--- src/rtl/conv_accumulator.sv ---
// conv_accumulator: signed MAC per output point feeding a FWFT result FIFO; optional ReLU on pushed results via CONV_RELU_EN
module conv_accumulator #(
    parameter int DATA_W = 8,
    parameter int ACC_W  = 20,
    parameter int DEPTH  = 4
) (
    input  logic                     clk,
    input  logic                     reset,
    input  logic                     en_sum,
    input  logic                     en_save,
    input  logic                     finish,
    input  logic signed [DATA_W-1:0] pixel_in,
    input  logic signed [DATA_W-1:0] weight_in,
    output logic signed [ACC_W-1:0]  out_data,
    output logic                     out_valid,
    input  logic                     out_ready,
    output logic                     stall,
    output logic                     overflow,
    output logic                     done
);
    localparam int AW = $clog2(DEPTH);
    typedef enum logic [1:0] {RUN, DRAIN, FIN} state_t;
    state_t                    state, state_nx;
    logic signed [2*DATA_W-1:0] prod;
    logic signed [ACC_W-1:0]   acc, sum, push_val;
    logic signed [ACC_W-1:0]   mem [DEPTH];
    logic [AW-1:0]             wr_ptr, rd_ptr;
    logic [AW:0]               count;
    logic                      run, push_req, push, pop;
    assign prod = pixel_in * weight_in;
    // datapath: running sum, push/pop handshake and FIFO flags
    always_comb begin
        run       = state == RUN;
        sum       = en_sum ? acc + ACC_W'(prod) : acc;
`ifdef CONV_RELU_EN
        push_val  = sum[ACC_W-1] ? '0 : sum;
`else
        push_val  = sum;
`endif
        out_valid = count != '0;
        stall     = count == (AW+1)'(DEPTH);
        pop       = out_valid & out_ready;
        push_req  = run & en_save;
        push      = push_req & (~stall | pop);
        out_data  = out_valid ? mem[rd_ptr] : '0;
    end
    // accumulator clears on every save, whether or not the result was stored
    always_ff @(posedge clk) begin
        if (reset)
            acc <= '0;
        else if (run)
            acc <= en_save ? '0 : sum;
    end
    // result storage, no reset needed since out_data is masked when empty
    always_ff @(posedge clk) begin
        if (push)
            mem[wr_ptr] <= push_val;
    end
    // FIFO pointers, occupancy and sticky overflow on a dropped save
    always_ff @(posedge clk) begin
        if (reset) begin
            wr_ptr   <= '0;
            rd_ptr   <= '0;
            count    <= '0;
            overflow <= 1'b0;
        end else begin
            if (push)
                wr_ptr <= wr_ptr + AW'(1);
            if (pop)
                rd_ptr <= rd_ptr + AW'(1);
            count <= count + (AW+1)'(push) - (AW+1)'(pop);
            if (push_req & stall & ~pop)
                overflow <= 1'b1;
        end
    end
    // state register
    always_ff @(posedge clk) begin
        if (reset)
            state <= RUN;
        else
            state <= state_nx;
    end
    // next state: stop on finish, complete once every result has been drained
    always_comb begin
        state_nx = (state == RUN && finish) ? DRAIN :
                   (state == DRAIN && !out_valid) ? FIN : state;
    end
    // outputs decoded from state
    always_comb begin
        done = state == FIN;
    end
endmodule

--- config.mk ---
export PLATFORM = ihp-sg13g2
export DESIGN_NAME = conv_accumulator
export DESIGN_NICKNAME = d
export VERILOG_FILES = /design/src/rtl/conv_accumulator.sv
export SDC_FILE = /design/constraint.sdc
export NUM_CORES = 1
export LEC_CHECK = 0
export ABC_AREA = 0
export BUFFER_PORTS_ARGS = -buffer_cell sg13g2_buf_2
export CAP_MARGIN = 0
export CORE_UTILIZATION = 45
export DETAILED_ROUTE_END_ITERATION = 10
export PLACE_DENSITY = 0.73
export SYNTH_ARGS = -nofsm -noshare
export SYNTH_HDL_FRONTEND = slang
export SYNTH_SLANG_ARGS = --single-unit
export TNS_END_PERCENT = 10
--- constraint.sdc ---
create_clock -name clk -period 6.3 [get_ports clk]
set_input_delay 1.26 -clock clk [delete_from_list [all_inputs] [get_ports clk]]
set_output_delay 1.26 -clock clk [all_outputs]
set_load 0.03 [all_outputs]
--- ihp-sg13g2_excerpts/config.mk ---
# From ihp-sg13g2/config.mk (excerpt)
# A value set with ?= is a default, which the design's own settings replace.
export DONT_USE_CELLS += \
sg13g2_lgcp_1 \
sg13g2_sighold \
sg13g2_slgcp_1 \
sg13g2_dfrbp_2
export MIN_ROUTING_LAYER    ?= Metal2
export MAX_ROUTING_LAYER    ?= Metal5
--- ihp-sg13g2_excerpts/tech.lef ---
# From ihp-sg13g2/lef/sg13g2_tech.lef (excerpt)
LAYER Metal2
  TYPE ROUTING ;
  DIRECTION VERTICAL ;
  PITCH 0.48 ;
  WIDTH 0.20 ;
END Metal2
LAYER Metal3
  TYPE ROUTING ;
  DIRECTION HORIZONTAL ;
  PITCH 0.42 ;
  WIDTH 0.20 ;
END Metal3
LAYER Metal4
  TYPE ROUTING ;
  DIRECTION VERTICAL ;
  PITCH 0.48 ;
  WIDTH 0.20 ;
END Metal4
LAYER Metal5
  TYPE ROUTING ;
  DIRECTION HORIZONTAL ;
  PITCH 0.42 ;
  WIDTH 0.20 ;
END Metal5
# From ihp-sg13g2/lef/sg13g2_stdcell.lef (excerpt)
SITE CoreSite
  CLASS CORE ;
  SIZE 0.48 BY 3.78 ;
END CoreSite
--- ihp-sg13g2_excerpts/setRC.tcl ---
# From ihp-sg13g2/setRC.tcl (excerpt)
# kohm/um and pF/um, for estimates until the routed wires are extracted.
set_layer_rc -layer Metal2 -resistance 2.53519E-03 -capacitance 1.69121E-04
set_layer_rc -layer Metal3 -resistance 1.54329E-03 -capacitance 1.82832E-04
set_layer_rc -layer Metal4 -resistance 6.31424E-04 -capacitance 1.66454E-04
set_layer_rc -layer Metal5 -resistance 6.84051E-04 -capacitance 8.57431E-05
set_wire_rc -signal -resistance 2.07259E-03 -capacitance 1.73072E-04
set_wire_rc -clock -resistance 2.48603E-03 -capacitance 1.44812E-04
--- ihp-sg13g2_excerpts/cells.lib ---
/* Parts of the Liberty data used for synthesis and timing (excerpt, values as in the source). It
   holds, for a selection of cell families, the type with the most instances after synthesis (run
   1). It also covers part of the worst setup path after layout (run 1). Delay tables are given for
   some arcs of that path. Where several tables fit an arc's edges, the slowest sets its delay;
   tables that set no delay on this path are left out. Further tables are examples, with their first
   few index points only. Other cells, attributes and tables are omitted. */
/* ihp-sg13g2/lib/sg13g2_stdcell_typ_1p20V_25C.lib */
library (sg13g2_stdcell_typ_1p20V_25C) {
  delay_model : table_lookup;
  capacitive_load_unit (1,pf);
  leakage_power_unit : "1pW";
  time_unit : "1ns";
  voltage_unit : "1V";
  nom_temperature : 25;
  nom_voltage : 1.2;
  operating_conditions (sg13g2_stdcell_typ_1p20V_25C) {
    process : 1;
    temperature : 25;
    voltage : 1.2;
  }
  power_lut_template (POWER_7x7ds1) {
    variable_1 : input_transition_time;
    variable_2 : total_output_net_capacitance;
  }
  lu_table_template (TIMING_DELAY_7x7ds1) {
    variable_1 : input_net_transition;
    variable_2 : total_output_net_capacitance;
  }
  cell (sg13g2_a221oi_1) {
    area : 14.5152;
    pin (Y) {
      direction : "output";
      function : "!((A1*A2)+(B1*B2)+C1)";
      timing () {
        related_pin : "A2";
        timing_sense : negative_unate;
        timing_type : combinational;
        when : "(A1 * B1 * !B2 * !C1)";
        cell_rise (TIMING_DELAY_7x7ds1) {
          index_1 ("0.0186, 0.0966, 0.174, 0.3294, 0.6408, 1.263, 2.5074");
          index_2 ("0.001, 0.0234, 0.039, 0.0648, 0.108, 0.18, 0.3");
          values ( \
            "0.118621, 0.318279, 0.455509, 0.682144, 1.06126, 1.69295, 2.74547", \
            "0.148888, 0.349803, 0.48724, 0.714417, 1.09371, 1.72585, 2.77782", \
            "0.16945, 0.373222, 0.510878, 0.738071, 1.11769, 1.74922, 2.80309", \
            "0.200227, 0.415539, 0.554807, 0.782205, 1.16219, 1.79458, 2.84683", \
            "0.241427, 0.486626, 0.633852, 0.867223, 1.24912, 1.88153, 2.93511", \
            "0.2868, 0.592015, 0.759565, 1.01333, 1.41199, 2.05194, 3.10514", \
            "0.339234, 0.742133, 0.949066, 1.24206, 1.68704, 2.36914, 3.44898" \
          );
        }
      }
    }
    pin (A1) {
      direction : "input";
      capacitance : 0.00296655;
    }
    pin (A2) {
      direction : "input";
      capacitance : 0.00300247;
    }
    pin (B1) {
      direction : "input";
      capacitance : 0.00292453;
    }
    pin (B2) {
      direction : "input";
      capacitance : 0.00302059;
    }
    pin (C1) {
      direction : "input";
      capacitance : 0.0028559;
    }
  }
  cell (sg13g2_buf_2) {
    area : 9.072;
    pin (X) {
      direction : "output";
      function : "A";
      timing () {
        related_pin : "A";
        timing_sense : positive_unate;
        timing_type : combinational;
        cell_rise (TIMING_DELAY_7x7ds1) {
          index_1 ("0.0186, 0.0966, 0.174, 0.3294, 0.6408, 1.263, 2.5074");
          index_2 ("0.001, 0.0468, 0.078, 0.1296, 0.216, 0.36, 0.6");
          values ( \
            "0.0560683, 0.126202, 0.169967, 0.241918, 0.362315, 0.562233, 0.895548", \
            "0.0935084, 0.164723, 0.20844, 0.280341, 0.400506, 0.601202, 0.934418", \
            "0.117733, 0.190429, 0.234213, 0.306203, 0.42641, 0.626761, 0.960431", \
            "0.152792, 0.229717, 0.272788, 0.344359, 0.46425, 0.664215, 0.997503", \
            "0.200937, 0.287749, 0.330368, 0.401223, 0.520785, 0.719891, 1.05289", \
            "0.26609, 0.368462, 0.411913, 0.48229, 0.601108, 0.800279, 1.13212", \
            "0.354724, 0.48041, 0.528316, 0.600564, 0.719995, 0.917843, 1.24889" \
          );
        }
      }
    }
    pin (A) {
      direction : "input";
      capacitance : 0.00261926;
    }
  }
  cell (sg13g2_nand2_1) {
    area : 7.2576;
    cell_leakage_power : 81.2456;
    pin (Y) {
      direction : "output";
      function : "!(A*B)";
    }
    pin (A) {
      direction : "input";
      capacitance : 0.00288593;
    }
    pin (B) {
      direction : "input";
      capacitance : 0.00297812;
    }
  }
  cell (sg13g2_o21ai_1) {
    area : 9.072;
    cell_leakage_power : 126.64;
    pin (Y) {
      direction : "output";
      function : "!((A1+A2)*B1)";
      timing () {
        related_pin : "A2";
        timing_sense : negative_unate;
        timing_type : combinational;
        cell_fall (TIMING_DELAY_7x7ds1) {
          index_1 ("0.0186, 0.0966, 0.174, 0.3294, 0.6408, 1.263, 2.5074");
          index_2 ("0.001, 0.0234, 0.039, 0.0648, 0.108, 0.18, 0.3");
          values ( \
            "0.0393224, 0.133673, 0.19786, 0.304057, 0.481726, 0.777599, 1.27088", \
            "0.0625656, 0.168741, 0.233757, 0.340186, 0.518086, 0.81456, 1.30742", \
            "0.0752713, 0.197652, 0.26575, 0.373535, 0.551716, 0.848064, 1.34173", \
            "0.0903018, 0.244209, 0.320506, 0.435625, 0.617644, 0.914489, 1.40805", \
            "0.105905, 0.314431, 0.408094, 0.540585, 0.739224, 1.04678, 1.54334", \
            "0.119384, 0.412472, 0.536391, 0.703169, 0.938571, 1.28172, 1.80436", \
            "0.127418, 0.532428, 0.707497, 0.935265, 1.23622, 1.65535, 2.25106" \
          );
        }
      }
      internal_power () {
        related_pin : "B1";
        rise_power (POWER_7x7ds1) {
          index_1 ("0.0186, 0.0966");
          index_2 ("0.001, 0.0234, 0.039");
          values ( \
            "0.00172614, 0.00224959, 0.00224182", \
            "0.00156982, 0.00200902, 0.00204874" \
          );
        }
      }
    }
    pin (A1) {
      direction : "input";
      capacitance : 0.00337155;
    }
    pin (A2) {
      direction : "input";
      capacitance : 0.0033406;
    }
    pin (B1) {
      direction : "input";
      capacitance : 0.00320963;
    }
  }
  cell (sg13g2_xnor2_1) {
    area : 14.5152;
    cell_leakage_power : 194.767;
    pin (Y) {
      direction : "output";
      function : "!(A^B)";
      internal_power () {
        related_pin : "B";
        rise_power (POWER_7x7ds1) {
          index_1 ("0.0186, 0.0966, 0.174");
          index_2 ("0.001, 0.0234, 0.039");
          values ( \
            "0.00795466, 0.0079216, 0.00774113", \
            "0.00761747, 0.00777512, 0.00773681", \
            "0.00762305, 0.00778906, 0.00773407" \
          );
        }
      }
    }
    pin (A) {
      direction : "input";
      capacitance : 0.00562179;
    }
    pin (B) {
      direction : "input";
      capacitance : 0.00508831;
    }
  }
}
# Yosys cells after proc, flatten, opt, wreduce, memory -nomap -nowiden
# Memories as Yosys holds them, arrays and structs flattened. A register that Yosys moved wholly into a read port is not among the register bits.
# Cells that the tools add are included.
word_totals:
  regBits: 30
  ram_bits: 80
  input_bits: 22
  output_inout_bits: 24
  word_cells: 41
  mem_count: 1
mem_list:
  columns: ["name", "words", "word_bits", "read_ports", "rd_clocked_by_memory_dff", "wr", "line_no", "source"]
  rows:
  - ["mem", 4, 20, 1, 1, 1, "26", "logic signed [ACC_W-1:0] mem [DEPTH];"]
op_classes:
  add_sub_neg: 5
  mul: 1
  eq_ne: 3
  n_mux: 9
  bitwise_logic: 8
  n_reduce_logical: 7
ops:
  columns: ["op", "n"]
  rows:
  - ["two-way mux 20 bit", 3]
  - ["adder 20 x 16 -> 20 bit", 1]
  - ["multiplier 8 x 8 -> 16 bit", 1]
  - ["AND 1 bit", 5]
  - ["adder 2 x 1 -> 2 bit (second input constant)", 2]
  - ["two-way mux 1 bit", 4]
  - ["two-way mux 2 bit", 2]
  - ["adder 3 x 1 -> 3 bit", 1]
  - ["equality test 3 bit (second input constant)", 1]
  - ["nonzero test 3 bit", 1]
  - ["subtractor 3 x 1 -> 3 bit", 1]
  - ["equality test 2 x 1 -> 1 bit (second input constant)", 1]
  - ["equality test 2 bit (second input constant)", 1]
  - ["logical AND 1 bit", 2]
  - ["zero test 2 bit", 1]
  - ["inverter 1 bit", 2]
  - ["nonzero test 2 bit", 1]
  - ["OR reduction 2 bit", 1]
  - ["zero test 1 bit", 1]
  - ["OR 1 bit", 1]

# Logic depth before layout (Yosys ltp)
# Gate-level depths: netlist (run 1).
logic_depth:
  depth_word: 6
  ltp_mapped: 23
  depth_no_buf: 16

# Worst setup path after synthesis (run 1)
# OpenSTA, ideal clock, no wires.
synth_path:
  path_kind: "input -> register"
  startpoint: "input port weight_in[3]"
  endpoint: "memory mem[1][19]"
  setup_ps: 121
  t_arrival_ps: 3874
  required_ps: 6179
  path_slack_ps: 2306
  stages: 22
  path_buffers: 6
  path_cell_list: "buf_2 > o21ai_1 > buf_2 > a21o_1 > buf_2 > nand3_1 > a21o_1 > buf_1 > a21oi_1 > o21ai_1 > a221oi_1 > xor2_1 > xor2_1 > xor2_1 > nand3_1 > or4_1 > buf_4 > a221oi_1 > o21ai_1 > buf_4 > or4_1 > nand3_1"
synth_via:
  elab_chain_cells: 3
synth_lines:
  columns: ["element", "line_no", "source"]
  rows:
  - ["from (decl)", "13", "input logic signed [DATA_W-1:0] weight_in,"]
  - ["multiplier 8 x 8 -> 16 bit", "30", "assign prod = pixel_in * weight_in;"]
  - ["adder 20 x 16 -> 20 bit", "34", "sum = en_sum ? acc + ACC_W'(prod) : acc;"]
  - ["two-way mux 20 bit", "34", null]
  - ["to (decl)", "26", null]
# Every way passes these cells.

# Worst setup path in the final report (run 1)
layout_path:
  startpoint: "input port weight_in[0]"
  endpoint: "memory mem[1][19]"
# The elaborated chain is that of the path after synthesis.

# Use of the excerpt's cells after synthesis (run 1)
synth_cells_by_type:
  columns: ["cell", "n", "total_area_um2"]
  rows:
  - ["nand2_1", 185, 1342.7]
  - ["o21ai_1", 174, 1578.5]
  - ["xnor2_1", 142, 2061.2]
  - ["a221oi_1", 21, 304.8]
  - ["buf_2", 21, 190.5]
  - ["other types (28)", 860, 13326.8]
  - ["all cells", 1403, 18804.5]

# Slew, load and delay along the final worst setup path (run 1)
# Loads are pin plus wire capacitance. Wire resistance can move a delay away from a plain table lookup.
layout_launch:
  path_kind: "input -> register"
  input_arrival_ns: 1.2600
layout_path_arcs:
  columns: ["cell", "arc", "edges", "input_wire_delay_ns", "input_transition_ns", "fanout", "load_pF", "cell_delay_ns"]
  rows:
  - ["buf_2", "A->X", "rise->rise", 0.0001, 0.0002, 2, 0.0110, 0.0624]
  - ["buf_1", "A->X", "rise->rise", 0.0001, 0.0324, 8, 0.0330, 0.1478]
  - ["buf_1", "A->X", "rise->rise", 0.0004, 0.1398, 8, 0.0294, 0.1780]
  - ["buf_1", "A->X", "rise->rise", 0.0001, 0.1261, 7, 0.0256, 0.1635]
  - ["nand2_1", "A->Y", "rise->fall", 0.0001, 0.1108, 1, 0.0064, 0.0834]
  - ["xnor2_1", "B->Y", "fall->fall", 0.0001, 0.0616, 1, 0.0065, 0.1121]
  - ["xnor2_1", "B->Y", "fall->rise", 0.0000, 0.0593, 5, 0.0207, 0.1823]
  - ["xnor2_1", "A->Y", "rise->rise", 0.0001, 0.1969, 3, 0.0165, 0.2070]
  - ["xnor2_1", "A->Y", "rise->rise", 0.0002, 0.1855, 6, 0.0309, 0.2936]
  - ["mux2_1", "S->X", "rise->fall", 0.0004, 0.2838, 1, 0.0041, 0.2240]
  - ["a21oi_1", "A1->Y", "fall->rise", 0.0000, 0.0385, 2, 0.0097, 0.1052]
  - ["nor2_1", "B->Y", "rise->fall", 0.0001, 0.1216, 2, 0.0086, 0.0752]
  - ["or3_1", "C->X", "fall->fall", 0.0000, 0.0512, 1, 0.0061, 0.1417]
  - ["a221oi_1", "A2->Y", "fall->rise", 0.0001, 0.0425, 3, 0.0169, 0.2699]
  - ["a221oi_1", "A2->Y", "rise->fall", 0.0003, 0.2688, 1, 0.0068, 0.1665]
  - ["or4_1", "D->X", "fall->fall", 0.0001, 0.1147, 4, 0.0193, 0.2433]
  - ["a221oi_1", "B1->Y", "fall->rise", 0.0002, 0.0975, 2, 0.0112, 0.2153]
  - ["o21ai_1", "A2->Y", "rise->fall", 0.0001, 0.2014, 2, 0.0109, 0.1345]
  - ["buf_1", "A->X", "fall->fall", 0.0001, 0.0925, 8, 0.0295, 0.1537]
  - ["or4_1", "C->X", "fall->fall", 0.0005, 0.0974, 1, 0.0038, 0.2029]
  - ["nand3_1", "B->Y", "fall->rise", 0.0000, 0.0439, 1, 0.0034, 0.0459]
layout_capture:
  t_arrival_ns: 4.6716
  required_ns: 6.4756
  path_slack_ns: 1.8040

==> qor.txt, run 1 <==
Status: finished with violations
Failing checks: max-fanout violations
Slew HR: 82.6%
Most instantiated cells after synthesis: 185 x nand2_1, 174 x o21ai_1, 142 x xnor2_1, 112 x dfrbpq_1, 101 x nor2_1
Starting Density: 46.0%
Antenna diode count: 0
Height of the die: 239 um
Tightest Pin Transition: 0.436 ns
Routed len/inst: 22.1 um
Metal3 wire len: 16.1 mm
Ys Warns: 1
Total wire length: 34.4 mm
Synth area leaders: dfrbpq_1 29%, xnor2_1 11%, o21ai_1 8.4%
WL Metal2: 17.7 mm
Reg2reg start: acc[6]
Hold Path Origin: mem[0][13]
Post-synthesis cell type count: 33
CTS tree: done
Placed Area: 19800 um2
Worst Hold Path EP: mem[0][13]
Clock latency on the worst-skew pair: 0.30 ns
Mapped cell area: 18800 um2
Metal4 Routed Length: 550 um
Post-layout min period: 4.50 ns
Area grow syn2layout: 9.01%
Final Hold Viols: 0
R2R Path End: mem[1][19]
Fin Setup TNS: 0 ns
Fin Clk Skew: 0.00611 ns
Count leader, synth: nand2_1
Crit path DAT: 4.67 ns
Hold Crit Depth: 2
Final Util: 50.2%
Unrepaired setup endpoints after global routing: false
Critical Path Fanout Max: 8
Clk slew on worst S/H paths: 0.03 ns
Placer congestion estimate: 0.506
Worst R2R Setup Slack: 2.94 ns
Post-route antenna net violation count: 0
Iter 0 DRT Violations: 508
Worst setup SP type: input pin
Primary FF master, synth: dfrbpq_1
Final Cell Area: 20500 um2
Synth top area share: 29.2%
Core area: 40900 um2
Leading area contributor after synthesis: dfrbpq_1
Combined flip-flop and latch cell area: 5490 um2
#FFs+latches synth: 112
Max-slew violations: 0
Die area: 57300 um2
Worst Hold Class: flop to flop
CTS max path bufs: 2
# nets final: 1577
Fin cells: 1553
Total of fill cells in the finished design: 2431
Crit end category: flop
# DRC: 0
CTS Sinks: 112
Peak VDD IR: 2.70 mV
Die Wd: 239 um
Final Worst Setup Slack: 1.80 ns
Placed insts: 1536
Global Route Usage Sum: 7.95%
Final setup viols: 0
Routed vias/inst: 6.16
WS Path Type: input pin to flop
GRT overflow: 0
Max frequency: 222 MHz
First-pass GRT wire length: 56.4 mm
Inserted tap cell count: 0
Post-CTS Setup Inserts: 0
Gate Count Post-Synth: 1403
Post-DP HPWL: 28.3 mm
Clk root buf: buf_8
Period utilization: 71.4%
Antenna violations before repair: 0
Leakage: 1360 nW
Reg2Reg Depth: 17
Dpl ws: 1.53 ns
CTS Buf Count: 17
Row cnt: 53
DR pass1 iterations: 5
MaxCap Viol Count: 0
Pwr Density: 167 nW/um2
Hold buffers post-CTS: 0
Vias in the first global route: 9576
Avg Inst Size Synth: 13.4 um2
Share of cells above drive strength 1: 4.12%
Max-fanout violation count: 1
Critical Path RT: 6.48 ns
Multi-input gate area: 12100 um2
Register area share after synthesis: 29.2%
Total number of vias: 9573
Largest net degree at the start of global routing: 17
H-tree levels: 4
# port buffers: 45
Post-CTS resize count: 0
I/O pin cnt: 46
per-layer routing:
layer | vias to the layer above | share of wire [%] | GRT usage (%)
Metal5 | - | 0 | 0
Metal4 | 0 | 1.6 | 0.0305
Metal3 | 139 | 47 | 13.3
Metal2 | 4296 | 52 | 19.0
Metal1 | 5138 | - | -
metrics by stage:
step	hold slack (ns)	total power [W]
CTS	0.285	0.00342
floorplan	0.262	0.00256
finish	0.285	0.00342
global placement	0.272	0.00280
detailed placement	0.276	0.00284
global route	0.299	0.00364
worst max-delay path, stage by stage:
cell and delay (ns):
buf_2 0.06, buf_1 0.15, buf_1 0.18, buf_1 0.16, nand2_1 0.08, xnor2_1 0.11, xnor2_1 0.18, xnor2_1 0.21
xnor2_1 0.29, mux2_1 0.22, a21oi_1 0.11, nor2_1 0.08, or3_1 0.14, a221oi_1 0.27, a221oi_1 0.17, or4_1 0.24
a221oi_1 0.22, o21ai_1 0.13, buf_1 0.15, or4_1 0.20, nand3_1 0.05
final cells by class:
cell class | count | area share [%]
clock buffer | 17 | 3.66
inverter | 45 | 1.19
multi-input combinational | 1127 | 59.1
sequential | 112 | 26.8
tie | 112 | 3.96
timing repair buffer | 140 | 5.35
report_power, final:
| group | switching, W | total (W) | internal [W] |
|---|---|---|---|
| combinational | 0.000847 | 0.00149 | 0.000647 |
| sequential | 0.0000890 | 0.00135 | 0.00126 |
| clock | 0.000190 | 0.000572 | 0.000380 |
| total | 0.00113 | 0.00342 | 0.00229 |
worst max-delay path by stage:
| stage | startpoint | endpoint | slack [ns] |
|---|---|---|---|
| floorplan | weight_in[3] | mem[1][19] | 2.31 |
| global placement | weight_in[2] | mem[0][19] | 1.66 |
| detailed placement | pixel_in[3] | mem[1][19] | 1.53 |
| CTS | pixel_in[3] | mem[0][19] | 1.85 |
| global route | pixel_in[3] | mem[1][19] | 1.48 |
| finish | weight_in[0] | mem[1][19] | 1.80 |
registers in the layout, indices dropped and copies added (netlist names), named ones only:
signal	cells
state	2
wr_ptr	2
acc	20
overflow	1
mem	80
count	3
rd_ptr	2
cell families after synthesis:
family	Yosys count	share of synthesized area [%]
other	1	0.0386
buffers and inverters	163	6.40
XOR/XNOR	173	13.4
flip-flops	112	29.2
AND/OR/NAND/NOR	535	24.3
AO/OA/AOI/OAI	365	19.4
multiplexers	54	7.33
cell usage in the layout, fill, tap and decap left out:
cell      Yosys  final
nand2_1     185    185
o21ai_1     174    174
xnor2_1     142    142
dfrbpq_1    112    112
tiehi         1    112
nor2_1      101    101
buf_1        92     95
a21oi_1      84     84
a22oi_1      46     46
inv_1        45     45
buf_2        21     45
nand3_1      44     44
nor2b_1      40     40
a21o_1       38     38
mux2_1       34     34
xor2_1       31     31
and2_1       26     26
nand4_1      25     25
nor3_1       22     22
nand2b_1     22     22
a221oi_1     21     21
mux4_1       20     20
or2_1        20     20
buf_16        0     16
nand3b_1     12     12
or3_1        11     11
nor4_1       10     10
and3_1        7      7
or4_1         6      6
and4_1        4      4
a21o_2        1      1
a21oi_2       1      1
buf_8         3      1
Power figures use the tool's default switching activity.
==> run 2, diff against run 1 <==
ABC_AREA = 1   (was 0)
clock period = 4.6 ns   (was 6.3 ns; I/O delays follow)
==> qor.txt, run 2 <==
Status: finished with violations
Failing checks: max-fanout violations
I/O pin cnt: 46 (unchanged)
Top delay family on crit path: simple AND/OR/NAND/NOR gates
WS Path Type: input pin to flop
Antenna diode count: 0 (unchanged)
Inserted tap cell count: 0 (unchanged)
Total of fill cells in the finished design: 2226 (-8.4%)
Die area: 52300 um2 (-8.7%)
Unrepaired setup endpoints after global routing: false
Routed vias/inst: 5.51 (-11%)
Global Route Usage Sum: 7.72% (-0.23 points)
First-pass GRT wire length: 49.3 mm (-13%)
Max frequency: 269 MHz
Cell repeated most along the worst path: nand2_2
Sw frac: 38.2% (+5.3 points)
Sequential share of power: 34.9% (-4.6 points)
Worst setup SP type: input pin
Starting Density: 46.2% (+0.18 points)
Clk pwr share: 13.8% (-2.9 points)
Leading cell type in the layout, fill and taps excluded: nor2_1
CTS tree: done
Iter 0 DRT Violations: 409 (-19%)
Slew HR: 84.1% (+1.4 points)
Synth area leaders: dfrbpq_1 32%, xnor2_1 8.7%, a21oi_1 8.6%
Most frequent cells in the layout: 172 x nor2_1, 166 x nand2_1, 160 x a21oi_1
Leading area contributor after synthesis: dfrbpq_1
Post-CTS Setup Inserts: 0 (unchanged)
Post-synthesis cell type count: 29 (-12%)
Die Wd: 229 um (-4.5%)
Clock latency on the worst-skew pair: 0.30 ns (about the same)
CTS Buf Count: 17 (unchanged)
Total wire length: 29.8 mm (-13%)
Core area: 36600 um2 (-11%)
Fin Clk Skew: 0.00961 ns (+0.00350 ns)
Clk root buf: buf_8
DR pass1 iterations: 4 (-1)
Peak VDD IR: 16.9 mV (+520%)
# port buffers: 45 (unchanged)
Multi-input gate area: 9920 um2 (-18%)
Most instantiated cells after synthesis: 172 x nor2_1, 166 x nand2_1, 160 x a21oi_1, 136 x inv_1, 112 x dfrbpq_1
Largest regs: mem (80), acc (20), count (3)
Total number of vias: 8412 (-12%)
Slowest Stage Delay on Critical Path: 0.24 ns (-0.05 ns)
Final setup viols: 0 (unchanged)
Vias in the first global route: 8444 (-12%)
Leakage: 1190 nW (-12%)
#FFs+latches synth: 112 (unchanged)
Worst path bufs/invs: 5 (unchanged)
Ys Warns: 1 (unchanged)
Post-CTS resize count: 0 (unchanged)
Combined flip-flop and latch cell area: 5490 um2 (unchanged)
Crit path DAT: 3.88 ns (-0.79 ns)
H-tree levels: 4 (unchanged)
GRT overflow: 0 (unchanged)
Critical Path RT: 4.77 ns (-1.71 ns)
Biggest register: mem
Fin Setup TNS: 0 ns (unchanged)
Clk slew on worst S/H paths: 0.03 ns (about the same)
Crit end category: flop
Antenna violations before repair: 0 (unchanged)
# nets final: 1551 (-1.6%)
Max-slew violations: 0 (unchanged)
Post-layout min period: 3.71 ns
Gate Count Post-Synth: 1348 (-3.9%)
Hold buffers post-CTS: 0 (unchanged)
Height of the die: 229 um (-4.5%)
Critical Path Fanout Max: 8 (unchanged)
Total power: 0.00571 W (+67%)
CTS Sinks: 112 (unchanged)
Slowest CP cell: buf_1
Register area share after synthesis: 32.5% (+3.3 points)
Period utilization: 80.7%
Primary FF master, synth: dfrbpq_1
Count leader, synth: nor2_1
CTS max path bufs: 2 (unchanged)
Share of cells above drive strength 1: 7.99% (+3.9 points)
Row cnt: 50 (-5.7%)
Max-fanout violation count: 1 (unchanged)
Placer congestion estimate: 0.477 (-5.8%)
Switch Pwr: 0.00218 W (+94%)
Internal power: 0.00352 W (+54%)
Gate power share: 51.3% (+7.6 points)
Max reg flops: 80 (unchanged)
# DRC: 0 (unchanged)
Largest net degree at the start of global routing: 17 (unchanged)
Post-DP HPWL: 24.5 mm (-14%)
Final Hold Viols: 0 (unchanged)
Area grow syn2layout: 10.5%
Tightest Pin Transition: 0.400 ns (-0.0360 ns)
Routed len/inst: 19.5 um (-12%)
Mapped cell area: 16900 um2 (-10%)
Avg Inst Size Synth: 12.5 um2 (-6.5%)
Post-route antenna net violation count: 0 (unchanged)
Pwr Density: 306 nW/um2 (+83%)
MaxCap Viol Count: 0 (unchanged)
Synth top area share: 32.5% (+3.3 points)
Worst Hold Class: flop to flop
Hold WS: 0.299 ns (+0.0139 ns)
[run 2: cell types whose count changed in the layout (fill, tap and decap cells not counted), sizes merged, moves of 40 or more]
cell / change
nor2: +74
o21ai: -113
xnor2: -41
nand2b: +40
inv: +95
a21oi: +81
[run 2: layout make-up]
cell class	instances	area share, %
clock buffers	17	4.02
inverters	140	4.14
multi-input cells	1031	53.2
flip-flops and latches	112	29.4
tie cells	112	4.36
repair buffers	115	4.91
[run 2: cell families (layout without fill, tap and decap cells)]
group	after synthesis	count (layout)	share of synthesized area (%)
compound gates	266	266	15.1
buf+inv	204	272	8.71
xor+xnor	166	166	14.3
simple gates	595	595	29.0
other cells	1	112	0.0430
mux	4	4	0.430
flops	112	112	32.5
[run 2: metal layers]
| metal | share of wire (%) | wire [um] | track usage (%) |
|---|---|---|---|
| Metal5 | 0 | 0 | 0 |
| Metal4 | 2.3 | 696 | 0 |
| Metal3 | 41 | 12300 | 12.0 |
| Metal2 | 56 | 16800 | 19.7 |
[run 2: through the flow]
step / worst slack (ns) / util [%] / instance area (um2) / cells
2_1_floorplan: 1.21 / - / 17700 / 1459
3_3_place_gp: 0.778 / 49.0 / 17900 / 1510
3_5_place_dp: 0.646 / 49.0 / 17900 / 1510
4_1_cts: 0.957 / 51.0 / 18700 / 1527
5_1_grt: 0.587 / 51.0 / 18700 / 1527
6_report: 0.887 / 51.0 / 18700 / 1527
[run 2: worst min-delay path, cell delays in order (launching register included)]
cell      delay (ns)
dfrbpq_1        0.17
nor2_1          0.06
a21oi_1         0.03
[run 2: path summary, 6_finish.rpt]
| check | start | end | slack, ns | depth (start not counted) |
|---|---|---|---|---|
| setup / recovery | weight_in[1] | mem[3][19] | 0.89 | 27 |
| setup reg to reg | acc[6] | mem[3][19] | 1.79 | 29 |
| hold / removal | mem[0][14] | mem[0][14] | 0.30 | 2 |
| hold reg to reg | mem[0][14] | mem[0][14] | 0.30 | 2 |
[run 2: power groups by stage]
| stage | logic [W] | clock network (W) | registers, W |
|---|---|---|---|
| 2_1_floorplan | 0.00232 | 0 | 0.00195 |
| 5_1_grt | 0.00330 | 0.000831 | 0.00202 |
| 4_1_cts | 0.00294 | 0.000802 | 0.00199 |
| 6_report | 0.00293 | 0.000789 | 0.00199 |
| 3_3_place_gp | 0.00287 | 0 | 0.00199 |
| 3_5_place_dp | 0.00293 | 0 | 0.00200 |
==> run 3, diff against run 2 <==
PLACE_DENSITY = 0.75   (was 0.73)
clock period = 3.3 ns   (was 4.6 ns; I/O delays follow)
==> qor.txt, run 3 (synthesized netlist as in run 2, its figures left out) <==
Inserted tap cell count: 0 (unchanged)
H-tree levels: 4 (unchanged)
Vias in the first global route: 9112 (+7.9%)
GRT overflow: 0 (unchanged)
Leakage: 1080 nW (-9.2%)
Hold WS: 0.304 ns (+0.00488 ns)
Dpl ws: -0.235 ns (-0.880 ns)
Status: finished with violations
Height of the die: 229 um (unchanged)
Crit path DAT: 3.38 ns (-0.50 ns)
Share of cells above drive strength 1: 10.2% (+2.2 points)
CTS tree: done
Most frequent cells in the layout: 286 x buf_1, 166 x nor2_1, 155 x a21oi_1
Total wire length: 32.3 mm (+8.4%)
Worst setup SP type: input pin
Worst Hold Class: flop to flop
Antenna violations before repair: 0 (unchanged)
Leading cell type in the layout, fill and taps excluded: buf_1
Tightest Pin Transition: 0.604 ns (+0.204 ns)
Slowest CP cell: nand3_1
Total number of vias: 9229 (+9.7%)
CTS Sinks: 112 (unchanged)
Period utilization: 97.2%
Pwr Density: 413 nW/um2 (+35%)
Total power: 0.00862 W (+51%)
Area grow syn2layout: 23.6%
Clock latency on the worst-skew pair: 0.30 ns (about the same)
Global Route Usage Sum: 8.18% (+0.46 points)
Critical Path Fanout Max: 6 (-2)
Fin Clk Skew: 0.00633 ns (-0.00328 ns)
# DRC: 0 (unchanged)
Unrepaired setup endpoints after global routing: true
Clk root buf: buf_8
Post-route antenna net violation count: 0 (unchanged)
R2R Path End: mem[3][19]
Die area: 52300 um2 (unchanged)
Placer congestion estimate: 0.485 (+1.7%)
Post-DP HPWL: 26.5 mm (+8.2%)
GRT busiest layer: Metal2
Largest regs: mem (80), acc (20), count (3)
Routed vias/inst: 5.22 (-5.2%)
Placed insts: 1728 (+14%)
Biggest register: mem
Worst path bufs/invs: 3 (-2)
Core area: 36600 um2 (unchanged)
Max reg flops: 80 (unchanged)
First-pass GRT wire length: 53.0 mm (+7.4%)
Routing usage on Metal3: 12.6% (+0.62 points)
Worst R2R Setup Slack: 0.46 ns (-1.33 ns)
Antenna diode count: 0 (unchanged)
Worst Hold Path EP: mem[2][16]
Largest net degree at the start of global routing: 17 (unchanged)
Slew HR: 75.9% (-8.2 points)
Final Hold Viols: 0 (unchanged)
# nets final: 1792 (+16%)
Max-slew violations: 0 (unchanged)
Metal4 Usage GRT: 0.0334% (+0.033 points)
Final setup viols: 0 (unchanged)
Routed len/inst: 18.2 um (-6.4%)
Max-fanout violation count: 1 (unchanged)
Reg2Reg Depth: 29 (unchanged)
I/O pin cnt: 46 (unchanged)
Die Wd: 229 um (unchanged)
Max frequency: 312 MHz
Reg2reg start: acc[6]
Hold Crit Depth: 2 (unchanged)
Peak VDD IR: 18.4 mV (+8.9%)
# port buffers: 45 (unchanged)
Slowest Stage Delay on Critical Path: 0.17 ns (-0.07 ns)
CTS Buf Count: 17 (unchanged)
Final Worst Setup Slack: 0.0935 ns (-0.794 ns)
DR pass1 iterations: 4 (unchanged)
Failing checks: max-fanout violations
Cell repeated most along the worst path: nand2_2
Starting Density: 46.2% (unchanged)
Top delay family on crit path: simple AND/OR/NAND/NOR gates
CTS max path bufs: 2 (unchanged)
Post-layout min period: 3.21 ns
Critical Path RT: 3.47 ns (-1.30 ns)
Hold Path Origin: mem[2][16]
Fin cells: 1768 (+16%)
Crit end category: flop
Fin Setup TNS: 0 ns (unchanged)
MaxCap Viol Count: 0 (unchanged)
Hold buffers post-CTS: 0 (unchanged)
Clk slew on worst S/H paths: 0.03 ns (about the same)
GR Util Metal2: 20.9% (+1.3 points)
Iter 0 DRT Violations: 395 (-3.4%)
WS Path Type: input pin to flop
Row cnt: 50 (unchanged)
## run 3: worst max-delay path by stage
stage | to | cells after the start | slack [ns] | from
global route | mem[3][19] | 31 | -0.17 | weight_in[4]
global placement | mem[0][19] | 33 | -0.15 | pixel_in[3]
detailed placement | mem[1][19] | 33 | -0.23 | pixel_in[3]
CTS | mem[3][19] | 31 | 0.07 | pixel_in[7]
finish | mem[3][19] | 33 | 0.09 | pixel_in[2]
floorplan | mem[2][19] | 27 | 0.17 | weight_in[3]
## run 3: worst register-to-register path: cells and delay by family, from the launching register on
| family | cells | stage delay [ns] |
|---|---|---|
| xor+xnor | 3 | 0.41 |
| compound gates | 2 | 0.16 |
| buf+inv | 2 | 0.20 |
| simple gates | 22 | 1.68 |
| flops | 1 | 0.23 |
## run 3: power by group
group	switching, W	internal [W]
registers	0.000192	0.00258
clock network	0.000369	0.000725
logic	0.00266	0.00209
## run 3: metal layers
metal	routed length, um	vias to the layer above
Metal5	3	-
Metal4	924	2
Metal3	13100	186
Metal2	18300	3941
Metal1	-	5100
## run 3: cell type report
type                       count  area [um2]
multi-input combinational   1031       10000
clock buffer                  17         749
inverter                     140         787
tie                          112         813
fill                        2138       15700
timing repair buffer         356        2990
sequential                   112        5490
## run 3: through the flow
stage / area, um2 / util [%]
after floorplan: 17700 / -
after global placement: 19600 / 53.7
after detailed placement: 19600 / 53.7
after CTS: 20400 / 55.7
after global routing: 20900 / 57.1
final: 20900 / 57.1
## run 3: timing repair
item / in CTS / in global routing
resized for setup: 0 / 60
setup endpoints to repair: 0 / 40
hold endpoints to repair: 0 / 0
setup buffers: 0 / 23
